<file path="config.mk">
export PLATFORM = asap7
export DESIGN_NAME = emux_tx2
export DESIGN_NICKNAME = d
export VERILOG_FILES = /design/src/rtl/emux_tx2.sv
export SDC_FILE = /design/constraint.sdc
export NUM_CORES = 1
export LEC_CHECK = 0
export BUFFER_PORTS_ARGS = -buffer_cell BUFx4_ASAP7_75t_R
export CORE_UTILIZATION = 58
export CORNER = BC
export CTS_BUF_LIST = BUFx8_ASAP7_75t_R
export CTS_CLUSTER_DIAMETER = 20
export CTS_CLUSTER_SIZE = 12
export DETAILED_ROUTE_END_ITERATION = 6
export GPL_ROUTABILITY_DRIVEN = 0
export HOLD_SLACK_MARGIN = 8.0
export PLACE_DENSITY_LB_ADDON = 0.12
export SLEW_MARGIN = 20
export SYNTH_ARGS = -nofsm -noshare
export SYNTH_HDL_FRONTEND = slang
export SYNTH_SLANG_ARGS = --single-unit
</file>
<file path="constraint.sdc">
# times in ps, capacitances in fF
create_clock -name clk -period 215 [get_ports clk]
set_clock_uncertainty 5 [all_clocks]
set_input_delay 10.75 -clock clk [delete_from_list [all_inputs] [get_ports clk]]
set_output_delay 10.75 -clock clk [all_outputs]
set_load 0.5 [all_outputs]
</file>
<file path="src/rtl/emux_tx2.sv">
// emux_tx2: two-client round-robin TX mux emitting header, payload, CRC marker and idle gap.
// Optional macro EMUX_TX_PAD_EN pads payloads shorter than 18 bytes with zero bytes.
module emux_tx2 #(
  parameter logic [15:0] port1  = 16'd0,
  parameter logic [15:0] port2  = 16'd0,
  parameter int          len_dw = 11,
  parameter int          gap    = 12
) (
  input  logic              clk,
  input  logic              rst,
  input  logic [1:0]        req,
  input  logic [len_dw-1:0] len0,
  input  logic [len_dw-1:0] len1,
  output logic [1:0]        grant,
  output logic              rd,
  input  logic [7:0]        d0,
  input  logic [7:0]        d1,
  input  logic              out_hold,
  output logic              out_s,
  output logic [7:0]        out_d,
  output logic              out_crc,
  output logic              busy
);
  localparam int GW = (gap > 1) ? $clog2(gap) : 1;

  typedef enum logic [2:0] {S_IDLE, S_HDR, S_BODY, S_EOF, S_GAP} state_t;
  typedef enum logic [1:0] {K_HDR, K_DAT, K_PAD, K_CRC} kind_t;

  state_t            state_q, state_d;
  logic [1:0]        grant_q, grant_d;
  logic              cli_q, cli_d;
  logic              last_q, last_d;
  logic [len_dw-1:0] len_q, len_d;
  logic [len_dw-1:0] rem_q, rem_d;
  logic [15:0]       port_q, port_d;
  logic [1:0]        hcnt_q, hcnt_d;
  logic [GW-1:0]     gcnt_q, gcnt_d;
`ifdef EMUX_TX_PAD_EN
  logic [4:0]        pad_q, pad_d;
`endif

  logic              pick;
  logic [len_dw-1:0] len_sel;
  logic [15:0]       len16;
  logic              pad_left, body_last;

  logic              slot_v;
  kind_t             slot_k;
  logic [7:0]        slot_b;
  logic              rd_c;

  logic              vld_p1_q;
  kind_t             kind_p1_q;
  logic [7:0]        byte_p1_q;

  logic              out_s_q, out_s_d;
  logic              out_crc_q, out_crc_d;
  logic [7:0]        out_d_q, out_d_d;

  // Both requesting: serve the client that was not served last.
  assign pick    = (req == 2'b11) ? ~last_q : req[1];
  assign len_sel = pick ? len1 : len0;
  assign len16   = 16'(len_q);

`ifdef EMUX_TX_PAD_EN
  assign pad_left  = (pad_q != 5'd0);
  assign body_last = ((rem_q == len_dw'(1)) && !pad_left) ||
                     ((rem_q == '0) && (pad_q == 5'd1));
`else
  assign pad_left  = 1'b0;
  assign body_last = (rem_q == len_dw'(1));
`endif

  // Stage p0: frame FSM and slot issue
  always_comb begin
    state_d = state_q;
    grant_d = grant_q;
    cli_d   = cli_q;
    last_d  = last_q;
    len_d   = len_q;
    rem_d   = rem_q;
    port_d  = port_q;
    hcnt_d  = hcnt_q;
    gcnt_d  = gcnt_q;
`ifdef EMUX_TX_PAD_EN
    pad_d   = pad_q;
`endif
    slot_v  = 1'b0;
    slot_k  = K_HDR;
    slot_b  = 8'h00;
    rd_c    = 1'b0;
    case (state_q)
      S_IDLE: begin
        if (req != 2'b00) begin
          cli_d   = pick;
          last_d  = pick;
          grant_d = pick ? 2'b10 : 2'b01;
          len_d   = len_sel;
          rem_d   = len_sel;
          port_d  = pick ? port2 : port1;
          hcnt_d  = 2'd0;
`ifdef EMUX_TX_PAD_EN
          pad_d   = (32'(len_sel) < 32'd18) ? 5'(32'd18 - 32'(len_sel)) : 5'd0;
`endif
          state_d = S_HDR;
        end
      end
      S_HDR: begin
        if (!out_hold) begin
          slot_v = 1'b1;
          slot_k = K_HDR;
          case (hcnt_q)
            2'd0:    slot_b = port_q[15:8];
            2'd1:    slot_b = port_q[7:0];
            2'd2:    slot_b = len16[15:8];
            default: slot_b = len16[7:0];
          endcase
          hcnt_d = hcnt_q + 2'd1;
          if (hcnt_q == 2'd3) state_d = ((rem_q != '0) || pad_left) ? S_BODY : S_EOF;
        end
      end
      S_BODY: begin
        if (!out_hold) begin
          slot_v = 1'b1;
          if (rem_q != '0) begin
            slot_k = K_DAT;
            rd_c   = 1'b1;
            rem_d  = rem_q - len_dw'(1);
          end else begin
            slot_k = K_PAD;
          end
`ifdef EMUX_TX_PAD_EN
          if (rem_q == '0) pad_d = pad_q - 5'd1;
`endif
          if (body_last) state_d = S_EOF;
        end
      end
      S_EOF: begin
        if (!out_hold) begin
          slot_v  = 1'b1;
          slot_k  = K_CRC;
          grant_d = 2'b00;
          gcnt_d  = GW'(gap - 1);
          state_d = S_GAP;
        end
      end
      S_GAP: begin
        if (gcnt_q == '0) state_d = S_IDLE;
        else              gcnt_d  = gcnt_q - GW'(1);
      end
      default: state_d = S_IDLE;
    endcase
  end

  // Stage p1 -> output: payload byte arrives the cycle after rd, header byte is delayed to match
  always_comb begin
    out_s_d   = vld_p1_q && (kind_p1_q != K_CRC);
    out_crc_d = vld_p1_q && (kind_p1_q == K_CRC);
    out_d_d   = 8'h00;
    if (vld_p1_q) begin
      case (kind_p1_q)
        K_HDR:   out_d_d = byte_p1_q;
        K_DAT:   out_d_d = cli_q ? d1 : d0;
        default: out_d_d = 8'h00;
      endcase
    end
  end

  always_ff @(posedge clk) begin
    if (rst) begin
      state_q   <= S_IDLE;
      grant_q   <= 2'b00;
      cli_q     <= 1'b0;
      last_q    <= 1'b1;
      rem_q     <= '0;
      hcnt_q    <= 2'd0;
      gcnt_q    <= '0;
`ifdef EMUX_TX_PAD_EN
      pad_q     <= 5'd0;
`endif
      vld_p1_q  <= 1'b0;
      out_s_q   <= 1'b0;
      out_crc_q <= 1'b0;
      out_d_q   <= 8'h00;
    end else begin
      state_q   <= state_d;
      grant_q   <= grant_d;
      cli_q     <= cli_d;
      last_q    <= last_d;
      rem_q     <= rem_d;
      hcnt_q    <= hcnt_d;
      gcnt_q    <= gcnt_d;
`ifdef EMUX_TX_PAD_EN
      pad_q     <= pad_d;
`endif
      vld_p1_q  <= slot_v;
      out_s_q   <= out_s_d;
      out_crc_q <= out_crc_d;
      out_d_q   <= out_d_d;
    end
    len_q     <= len_d;
    port_q    <= port_d;
    kind_p1_q <= slot_k;
    byte_p1_q <= slot_b;
  end

  assign grant   = grant_q;
  assign rd      = rd_c;
  assign out_s   = out_s_q;
  assign out_d   = out_d_q;
  assign out_crc = out_crc_q;
  assign busy    = (state_q != S_IDLE);

endmodule

</file>
# --- Word-level counts from Yosys, hierarchy flattened ---
# Cells that the tools add are included.
classes:
  mux: 36
  reduce_logical: 24
  eq_ne: 21
  add_sub_neg: 3
  n_bitwise: 4
op_table:
  columns: ["op", "n"]
  rows:
  - ["2-to-1 mux 11 bit", 4]
  - ["one-hot mux 8 bit (2 select lines)", 2]
  - ["one-hot mux 11 bit (2 select lines)", 1]
  - ["2-to-1 mux 3 bit", 7]
  - ["inequality test 2 bit (second input constant)", 10]
  - ["2-to-1 mux 2 bit", 8]
  - ["one-hot mux 3 bit (5 select lines)", 1]
  - ["one-hot mux 2 bit (2 select lines)", 3]
  - ["== test 11 x 1 -> 1 bit (second input constant)", 1]
  - ["nonzero test 11 bit", 1]
  - ["subtractor 11 x 1 -> 11 bit (second input constant)", 1]
  - ["nonzero test 2 bit", 5]
  - ["AND reduction 3 bit", 3]
  - ["== test 2 bit (second input constant)", 4]
  - ["2-to-1 mux 4 bit", 2]
  - ["2-to-1 mux 8 bit", 1]
  - ["one-hot mux 4 bit (2 select lines)", 1]
  - ["OR reduction 2 bit", 4]
  - ["AND reduction 7 bit", 1]
  - ["== test 3 x 2 -> 1 bit (second input constant)", 2]
  - ["2-to-1 mux 1 bit", 6]
  - ["== test 2 x 1 -> 1 bit (second input constant)", 2]
  - ["zero test 2 bit", 2]
  - ["zero test 4 bit", 1]
  - ["11 further kinds", 15]
word_totals:
  output_inout_bits: 14
  reg_bits: 56
  input_bits: 43

# --- Longest topological paths before layout ---
# Gate-level depths: netlist of run 1.
depth:
  depth_word: 5
  depth_mapped: 7

# --- Worst setup path after synthesis of run 1 ---
# No wires, ideal clock.
synth_timing:
  kind: "reg-to-reg"
  start: "register rem_q[0]"
  end: "register rem_q[9]"
  t_arrival_ps: 168.9
  stages_incl_launch_ff: 8
  required_time_ps: 194.7
  setup_time_ps: 15.3
  slack_ps: 25.9
  cell_sequence: "DFFHQNx1 > AND4x1 > BUFx6f > NAND3x2 > OA21x2 > BUFx6f > NAND2x1 > AO32x2"
synth_via:
  elab_chain_cells: 4
  word_cells_on_any_way: 7
synth_rtl:
  columns: ["item", "line_no", "text"]
  rows:
  - ["from (decl)", "34", "logic [len_dw-1:0] rem_q, rem_d;"]
  - ["from (signal assigned)", "190", "rem_q <= rem_d;"]
  - ["subtractor 11 x 1 -> 11 bit", "128", "rem_d = rem_q - len_dw'(1);"]
  - ["2-to-1 mux 11 bit", "125", "if (rem_q != '0) begin"]
  - ["2-to-1 mux 11 bit", "123", "if (!out_hold) begin"]
  - ["one-hot mux 11 bit (2 select lines)", "92", "case (state_q)"]
# Parallel ways exist; a longest one is shown, timed or not. The select of a mux whose other input is x is not followed.
# A chain may end at the register's enable or synchronous reset.

# --- Final worst setup path of run 1 ---
layout_timing:
  start: "register rem_q[4]"
  end: "output port rd"
layout_via:
  elab_chain_cells: 4
layout_rtl:
  columns: ["item", "line_no", "text"]
  rows:
  - ["nonzero test 11 bit", "125", null]
  - ["2-to-1 mux 1 bit", "125", null]
  - ["2-to-1 mux 1 bit", "123", null]
  - ["2-to-1 mux 1 bit", "92", null]
  - ["to (decl)", "15", "output logic rd,"]
# No other way between the ends.

==> run summary, run 1 <==
Mapped Area = 42.92 um^2
Synth Net Count = 391
Ys Warns = 1
Die Area = 112.4 um^2
Drt total wl = 842 um
HPWL after detailed placement = 637.1 um
Fin. Hold Viols = 0
Worst Hold Slack = 10.91 ps
Unique masters post-synth = 32
Starting DRT DRC Count = 71
Crit start category = register
Global-route wire length before repair = 1354 um
Worst vdd ir = 5.131 mV
Largest buffer count on any clock path = 2
CP Class = register to output pin
Gate Count Post-Synth = 348
Run status = finished clean
Vias after detailed routing = 3,274
Fmax = 4.910 GHz
Clock root buffer master = BUFx8
Initial Util = 60.11%
# clock sinks = 56
Nets = 472
Post-route minimum period = 203.7 ps
CORE AREA = 71.41 um^2
Overall die width = 10.60 um
Post-layout util = 73.83%
Design Area, Final = 52.72 um^2
# setup viols final = 0
Setup Buffers After CTS = 0
Routed Antenna Nets = 0
DRC violations left = 0
Slew headroom = 65.27%
Ys async rst share = 0%
Post-synth top area share = 38.04%
H-tree depth = 2
Cell taking the most area after synthesis = DFFHQNx1
Synth Flop Type = DFFHQNx1
Ant diodes = 0
Pleak = 33.87 nW
Synth area leaders = DFFHQNx1, AO21x1, OA211x2
Placement Setup Slack = 14.95 ps
Power density cells = 21,290 mW/mm^2
Fin Setup TNS = 0 ps
GRT Util Overall = 9.287%
Layout cell share with drive strength beyond 1 = 43.49%
CTS tree = built
Total CTS buffers = 5
Router iterations before antenna repair = 4
Row cnt = 31
Synth Register Bits = 56
GRT busiest layer = M2
Pwr Total = 1.122 mW
Placed instance count = 461
Post-DP Area = 49.99 um^2
Crit-path max FO = 6
Crit share post-route = 94.73%
Synthesized area per cell = 0.1233 um^2
Synth-to-Final Area Change = 22.82%
RSZ-0062 raised after global routing = false
Clock transition at path regs = 15 ps
Max-Cap Viols = 0
CP Data Arrival Time = 188 ps
Layout Cells excl Fill = 492
Worst endpoint required time = 199 ps
Crit. End Element = output pin
Total global routing overflow = 0
Post-CTS Resized = 0
Drt wl/cell = 1.711 um
Final Max Tran Viols = 0
Most frequent cells in the layout = DFFHQNx1, BUFx4, INVx1, AO21x1, NAND2x1
Port bufs = 56
GRT M3 Usage = 19.17%
Worst-Skew Late Latency = 38 ps
Register area share after synthesis = 38.04%
Worst-margin pin slew = 111.1 ps
Hold Crit Class = primary input to register
Via-to-Cell Ratio = 6.654
Vias in the first global route = 3,033
Die Ht = 10.60 um
Largest net degree at the start of global routing = 21
Final worst setup slack = 11.33 ps
GR Util M4 = 3.483%
M2 Use GR = 19.87%
# IOs = 57
[synthesized netlist by cell type (4+ instances only)]
| master | instances |
|---|---|
| DFFHQNx1 | 56 |
| INVx1 | 41 |
| AO21x1 | 35 |
| NAND2x1 | 29 |
| OA21x2 | 27 |
| OA211x2 | 24 |
| AND2x2 | 22 |
| NOR2x1 | 19 |
| AND3x1 | 18 |
| BUFx2 | 13 |
| AO32x1 | 10 |
| OR3x1 | 8 |
| OAI21x1 | 7 |
| AND4x1 | 6 |
| OR2x2 | 6 |
| BUFx6f | 4 |
[worst max-delay path: stages, from the launching register on]
cell and delay [ps]:
DFFHQNx1 50, AND4x2 38, NAND3x2 9, BUFx3 19, AND3x1 14, BUFx4 18
[layer usage]
layer,routed length [um],vias to the layer above
M6,0,0
M1,-,1362
M5,25,0
M4,85,28
M2,317,1722
M7,0,-
M3,414,162
[where the power goes]
group	total (mW)	switching (mW)	internal [mW]	leakage, nW
logic	0.378	0.180	0.198	24.0
clock network	0.238	0.127	0.111	0.859
registers	0.506	0.0374	0.468	8.98
total	1.12	0.345	0.778	33.9
[path summary, 6_finish.rpt]
| path | start | end | slack, ps | depth (start not counted) |
|---|---|---|---|---|
| worst max-delay path | rem_q[4] | rd | 11 | 5 |
| worst min-delay path | out_hold | vld_p1_q | 11 | 4 |
| worst max register to register | state_q[1] | rem_q[9] | 19 | 5 |
| worst min register to register | len_q[4] | byte_p1_q[4] | 34 | 1 |
[layout make-up]
type / instances / area (um^2)
multi-input combinational: 230 / 22.92
timing repair buffer: 94 / 8.763
clock inverter: 3 / 0.1750
sequential: 56 / 16.33
fill: 370 / 18.69
clock buffer: 5 / 0.8748
inverter: 42 / 1.852
tap: 62 / 1.808
[kinds of logic after synthesis]
logic type | synth area share (%)
compound gates | 27.85
buf+inv | 8.560
flops | 38.04
simple gates | 25.54
[registers in the layout, indices dropped and copies added (netlist names), 2 cells and up]
signal and cells:
hcnt_q 2, rem_q 11, out_d 8, byte_p1_q 8
len_q 11, gcnt_q 4, kind_p1_q 2, state_q 3
grant 2
[repair_timing]
action,CTS,global route
hold buffers,23,0
hold endpoints to repair,31,0
endpoints found under the setup margin,0,0
Power figures use the tool's default switching activity.
==> run 2: changes to the inputs <==
--- a/config.mk
+++ b/config.mk
@@ -6,7 +6,9 @@
 export NUM_CORES = 1
 export LEC_CHECK = 0
 export BUFFER_PORTS_ARGS = -buffer_cell BUFx4_ASAP7_75t_R
-export CORE_UTILIZATION = 58
+export CELL_PAD_IN_SITES_DETAIL_PLACEMENT = 0
+export CELL_PAD_IN_SITES_GLOBAL_PLACEMENT = 1
+export CORE_UTILIZATION = 45
 export CORNER = BC
 export CTS_BUF_LIST = BUFx8_ASAP7_75t_R
 export CTS_CLUSTER_DIAMETER = 20
==> run summary, run 2 (synthesis gave the netlist of run 1 again) <==
Ant diodes = 0 (unchanged)
Max incr delay on CP = 61 ps (was 50 ps)
Via-to-Cell Ratio = 6.629 (was 6.654)
Starting DRT DRC Count = 70 (was 71)
HPWL after detailed placement = 665.9 um (was 637.1 um)
Crit share post-route = 94.07% (was 94.73%)
# setup viols final = 0 (unchanged)
Layout Cells excl Fill = 501 (was 492)
# IOs = 57 (unchanged)
GRT Util Overall = 8.044% (was 9.287%)
Total CTS buffers = 5 (unchanged)
Max-Cap Viols = 0 (unchanged)
Crit. End Element = output pin (unchanged)
Sequential share of power = 44.2% (was 45.1%)
RSZ-0062 raised after global routing = false (unchanged)
Fin. Hold Viols = 0 (unchanged)
Setup Buffers After CTS = 0 (unchanged)
Crit start category = register (unchanged)
Layout cell share with drive strength beyond 1 = 43.62% (was 43.49%)
Nets = 473 (was 472)
Worst-margin pin slew = 107.4 ps (was 111.1 ps)
Worst-Skew Late Latency = 38 ps (about the same)
Placed instance count = 471 (was 461)
Drt wl/cell = 1.772 um (was 1.711 um)
Cell-internal power = 0.7823 mW (was 0.7775 mW)
Clock transition at path regs = 15 ps (about the same)
Crit-path max FO = 10 (was 6)
DRC violations left = 0 (unchanged)
Design Area, Final = 53.11 um^2 (was 52.72 um^2)
CORE AREA = 91.85 um^2 (was 71.41 um^2)
Clock root buffer master = BUFx8 (unchanged)
Fmax = 4.945 GHz (was 4.910 GHz)
Vias in the first global route = 3,093 (was 3,033)
Initial Util = 46.73% (was 60.11%)
M3 wire length = 417 um (was 414 um)
Routed M2 length = 370 um (was 317 um)
Footprint of the multi-input gates = 22.92 um^2 (unchanged)
Routed Antenna Nets = 0 (unchanged)
Drt total wl = 888 um (was 842 um)
Combinational power share = 33.8% (was 33.7%)
Run status = finished clean (unchanged)
Power density cells = 21,370 mW/mm^2 (was 21,290 mW/mm^2)
Total global routing overflow = 0 (unchanged)
H-tree depth = 2 (unchanged)
CTS tree = built (unchanged)
Fin Setup TNS = 0 ps (unchanged)
Slew headroom = 66.44% (was 65.27%)
Largest buffer count on any clock path = 2 (unchanged)
Post-route minimum period = 202.2 ps (was 203.7 ps)
Final Max Tran Viols = 0 (unchanged)
Sequential cell area = 16.33 um^2 (unchanged)
WP buf/inv = 2 (unchanged)
Clk pwr share = 22.0% (was 21.2%)
Die Ht = 11.77 um (was 10.60 um)
Global-route wire length before repair = 1439 um (was 1354 um)
Sw Share = 31.08% (was 30.71%)
Most frequent cells in the layout = DFFHQNx1, BUFx4, INVx1, AO21x1, NAND2x1 (unchanged)
Biggest registers after layout = len_q: 11 flops, rem_q: 11 flops (unchanged)
Length of routed M4 wiring = 66 um (was 85 um)
Row cnt = 35 (was 31)
Worst vdd ir = 6.435 mV (was 5.131 mV)
Largest net degree at the start of global routing = 21 (unchanged)
Hold Crit Class = primary input to register (unchanged)
Port bufs = 56 (unchanged)
CP max stage cell = DFFHQNx1 (unchanged)
CP Class = register to output pin (unchanged)
CP Data Arrival Time = 186 ps (was 188 ps)
Worst endpoint required time = 199 ps (about the same)
Crit-path cells = INVx2, AND2x2, AND3x1, BUFx4 (was AND4x2, NAND3x2, BUFx3, AND3x1, BUFx4)
Post-layout util = 57.83% (was 73.83%)
Die Area = 138.4 um^2 (was 112.4 um^2)
Router iterations before antenna repair = 4 (unchanged)
Top Family by Delay on Critical Path = flip-flops (was simple AND/OR/NAND/NOR gates)
Overall die width = 11.77 um (was 10.60 um)
Vias after detailed routing = 3,321 (was 3,274)
Filler instances = 510 (was 370)
Pleak = 34.05 nW (was 33.87 nW)
# clock sinks = 56 (unchanged)
NetSw = 0.3528 mW (was 0.3447 mW)
Post-DP Area = 50.40 um^2 (was 49.99 um^2)
Synth-to-Final Area Change = 23.74% (was 22.82%)
==> run 2: changes by cell type in the layout (fill, tap and decap cells not counted) <==
cell / before / now
INVx2: 2 / 1
BUFx3: 14 / 16
BUFx2: 23 / 22
INVx6: 0 / 1
==> run 2: per-layer routing <==
layer	vias to the layer above	GRT usage, %	part of all wire, %
M7	-	0	0
M4	33	2.368	7.4
M2	1761	18.36	42
M3	163	15.84	47
M6	0	0	0
M1	1364	-	-
M5	0	2.693	3.8
==> run 2: final timing paths <==
path | start | endpoint | slack, ps | cells after the start
min | len0[0] | len_q[0] | 8 | 3
min reg2reg | len_q[3] | byte_p1_q[3] | 33 | 1
max | state_q[1] | rd | 13 | 4
max reg2reg | state_q[1] | rem_q[6] | 19 | 6
==> run 2: area by class of cell <==
type                       count  area share (%)
tap                           70           3.843
clock inverter                 3          0.4392
clock buffer                   5           1.647
sequential                    56           30.74
multi-input combinational    230           43.15
inverter                      42           3.486
timing repair buffer          95           16.69
==> run 2: metrics by stage <==
step	setup WS, ps	power [mW]	hold WS, ps
6_report	12.76	1.135	8.090
5_1_grt	5.385	1.169	8.273
4_1_cts	12.00	1.139	8.509
3_5_place_dp	15.72	0.8900	27.79
3_3_place_gp	17.55	0.8890	27.23
2_1_floorplan	25.86	0.8200	14.63
==> run 2: what timing repair did <==
action	CTS	global route
hold buffers	22	0
hold endpoints to repair	30	0
resized for setup	0	0
==> run 2: tightest hold or removal path, stage by stage <==
cell	delay [ps]
BUFx4	15
AO21x1	18
OA21x2	18
==> run 2: power by group through the flow <==
| stage | Combinational (mW) | Clock, mW | Sequential, mW |
|---|---|---|---|
| 6_report | 0.384 | 0.249 | 0.502 |
| 5_1_grt | 0.402 | 0.263 | 0.505 |
| 4_1_cts | 0.384 | 0.252 | 0.503 |
| 3_5_place_dp | 0.374 | 0 | 0.516 |
| 3_3_place_gp | 0.373 | 0 | 0.516 |
| 2_1_floorplan | 0.304 | 0 | 0.516 |
==> run 3: changes to the inputs <==
--- a/config.mk
+++ b/config.mk
@@ -5,10 +5,11 @@
 export SDC_FILE = /design/constraint.sdc
 export NUM_CORES = 1
 export LEC_CHECK = 0
+export ABC_AREA = 1
 export BUFFER_PORTS_ARGS = -buffer_cell BUFx4_ASAP7_75t_R
 export CELL_PAD_IN_SITES_DETAIL_PLACEMENT = 0
 export CELL_PAD_IN_SITES_GLOBAL_PLACEMENT = 1
-export CORE_UTILIZATION = 45
+export CORE_UTILIZATION = 46
 export CORNER = BC
 export CTS_BUF_LIST = BUFx8_ASAP7_75t_R
 export CTS_CLUSTER_DIAMETER = 20
==> run summary, run 3 <==
H-tree depth = 2 (unchanged)
Placement Setup Slack = 8.455 ps (was 15.72 ps)
Largest net degree at the start of global routing = 20 (was 21)
Final Max Tran Viols = 0 (unchanged)
CORE AREA = 96.58 um^2 (was 91.85 um^2)
CP Class = register to output pin (unchanged)
CP Data Arrival Time = 192 ps (was 186 ps)
Worst-margin pin slew = 81.73 ps (was 107.4 ps)
Footprint of the multi-input gates = 25.60 um^2 (was 22.92 um^2)
Top-count cell post-synth = INVx1 (was DFFHQNx1)
Synthesized area per cell = 0.1194 um^2 (was 0.1233 um^2)
Via-to-Cell Ratio = 5.822 (was 6.629)
Register area share after synthesis = 35.51% (was 38.04%)
DRC violations left = 0 (unchanged)
NetSw = 0.7917 mW (was 0.3528 mW)
Vias after detailed routing = 3,214 (was 3,321)
Power density cells = 33,150 mW/mm^2 (was 21,370 mW/mm^2)
Gate Count Post-Synth = 385 (was 348)
Total global routing overflow = 0 (unchanged)
Hold Crit Class = primary input to register (unchanged)
Layout Cells excl Fill = 552 (was 501)
# setup viols final = 0 (unchanged)
Fin Setup TNS = 0 ps (unchanged)
Most common cell after layout, fill and taps aside = INVx1
Worst-Skew Late Latency = 40 ps (was 38 ps)
Port bufs = 56 (unchanged)
Initial Util = 47.61% (was 46.73%)
Cell-internal power = 1.120 mW (was 0.7823 mW)
Global-route wire length before repair = 1454 um (was 1439 um)
Biggest registers after layout = len_q: 11 flops, rem_q: 11 flops (unchanged)
Overall die width = 12.00 um (was 11.77 um)
Critical Path End = rd (unchanged)
Die Area = 144.0 um^2 (was 138.4 um^2)
Commonest cells post-synth = INVx1, DFFHQNx1, NOR2x1 (was DFFHQNx1, INVx1, AO21x1)
Ys async rst share = 0% (unchanged)
Combinational power share = 53.1% (was 33.8%)
Starting DRT DRC Count = 38 (was 70)
Clock root buffer master = BUFx8 (unchanged)
Vias in the first global route = 3,181 (was 3,093)
Synth Flop Type = DFFHQNx1 (unchanged)
Pleak = 35.59 nW (was 34.05 nW)
Largest buffer count on any clock path = 2 (unchanged)
Run status = finished clean (unchanged)
Synth Net Count = 428 (was 391)
R2r worst-path depth = 8 (was 6)
Placed instance count = 522 (was 471)
Drt wl/cell = 1.567 um (was 1.772 um)
Fmax = 4.820 GHz (was 4.945 GHz)
Unique masters post-synth = 30 (was 32)
Sequential cell area = 16.33 um^2 (unchanged)
Fin. Hold Viols = 0 (unchanged)
Sw Share = 41.42% (was 31.08%)
Crit share post-route = 96.49% (was 94.07%)
Cell taking the most area after synthesis = DFFHQNx1 (unchanged)
Drt total wl = 865 um (was 888 um)
Post-route minimum period = 207.5 ps (was 202.2 ps)
Routed M2 length = 360 um (was 370 um)
Crit-path max FO = 13 (was 10)
Clk pwr share = 13.9% (was 22.0%)
Worst vdd ir = 8.551 mV (was 6.435 mV)
Sequential share of power = 32.9% (was 44.2%)
Length of routed M4 wiring = 60 um (was 66 um)
Layout cell share with drive strength beyond 1 = 35.42% (was 43.62%)
Nets = 522 (was 473)
# IOs = 57 (unchanged)
FF-to-FF setup slack = 9 ps (was 19 ps)
Pwr Total = 1.911 mW (was 1.135 mW)
HPWL after detailed placement = 700.1 um (was 665.9 um)
CTS tree = built (unchanged)
Row cnt = 36 (was 35)
Router iterations before antenna repair = 3 (was 4)
Most frequent cells in the layout = INVx1, DFFHQNx1, BUFx4, NOR2x1, AND2x2 (was DFFHQNx1, BUFx4, INVx1, AO21x1, NAND2x1)
RSZ-0062 raised after global routing = false (unchanged)
Total CTS buffers = 5 (unchanged)
Synth Register Bits = 56 (unchanged)
Synth area leaders = DFFHQNx1, NOR2x1, AOI21x1 (was DFFHQNx1, AO21x1, OA211x2)
Clock transition at path regs = 18 ps (was 15 ps)
GRT Util Overall = 7.642% (was 8.044%)
Worst endpoint required time = 199 ps (about the same)
M3 wire length = 417 um (unchanged)
Die Ht = 12.00 um (was 11.77 um)
Filler instances = 550 (was 510)
Mapped Area = 45.99 um^2 (was 42.92 um^2)
Final worst setup slack = 7.544 ps (was 12.76 ps)
Reg2reg end = gcnt_q[0] (was rem_q[6])
Max-Cap Viols = 0 (unchanged)
Crit. End Element = output pin (unchanged)
Highest metal used = M5 (unchanged)
FF-to-FF Start = state_q[1] (unchanged)
Ant diodes = 0 (unchanged)
Slew headroom = 74.46% (was 66.44%)
Post-synth top area share = 35.51% (was 38.04%)
CP startpoint = state_q[2] (was state_q[1])
Crit start category = register (unchanged)
Synth-to-Final Area Change = 25.40% (was 23.74%)
# clock sinks = 56 (unchanged)
Ys Warns = 1 (unchanged)
Routed Antenna Nets = 0 (unchanged)
## run 3: how the worst min path moves through the flow
| stage | startpoint | endpoint | slack [ps] | cells past startpoint |
|---|---|---|---|---|
| after floorplan | out_hold | kind_p1_q[1] | 0.5 | 1 |
| after global placement | out_hold | kind_p1_q[1] | 22 | 2 |
| after detailed placement | out_hold | kind_p1_q[1] | 21 | 2 |
| after CTS | len0[6] | len_q[6] | 9 | 5 |
| after global routing | len0[6] | len_q[6] | 9 | 5 |
| final | len0[6] | len_q[6] | 8 | 5 |
## run 3: repair_timing
item | 4_1_cts | 5_1_grt
setup buffers | 0 | 1
hold buffers | 21 | 0
endpoints found under the hold margin | 26 | 0
endpoints found under the setup margin | 1 | 1
gates resized for setup | 2 | 1
pin swaps | 0 | 2
## run 3: cell families after synthesis
logic type             synth area share, %
flip-flops                           35.51
XOR/XNOR                            0.3488
AND/OR/NAND/NOR                      30.09
buffers and inverters                9.068
AO/OA/AOI/OAI                        24.98
## run 3: area by class of cell
cell class | instances | area share [%]
multi-input combinational | 251 | 44.40
sequential | 56 | 28.32
timing repair buffer | 100 | 16.21
inverter | 65 | 4.981
tap | 72 | 3.641
clock buffer | 5 | 1.517
clock inverter | 3 | 0.9355
## run 3: power groups by stage
stage	sequential [mW]	combinational [mW]	clock, mW
floorplan	0.644	0.824	0
global placement	0.642	0.988	0
detailed placement	0.642	0.997	0
CTS	0.628	1.01	0.270
global route	0.635	1.06	0.280
finish	0.630	1.02	0.266
## run 3: through the flow
stage,utilization [%],cell area (um^2),hold slack [ps]
floorplan,-,45.99,0.4844
global placement,56.42,54.49,21.68
detailed placement,56.42,54.49,21.23
CTS,59.56,57.52,8.617
global route,59.71,57.66,8.534
finish,59.71,57.66,7.518
## run 3: routing by layer
layer / up-vias / track usage [%]
M1: 1414 / -
M2: 1644 / 17.69
M3: 130 / 15.13
M4: 26 / 2.254
M5: 0 / 2.076
M6: 0 / 0
M7: - / 0
## run 3: worst max-delay path: stages (launching register included)
cell	delay [ps]
DFFHQNx1	45
NAND2x2	20
NOR2x2	19
BUFx4f	27
AND3x1	20
BUFx4	19
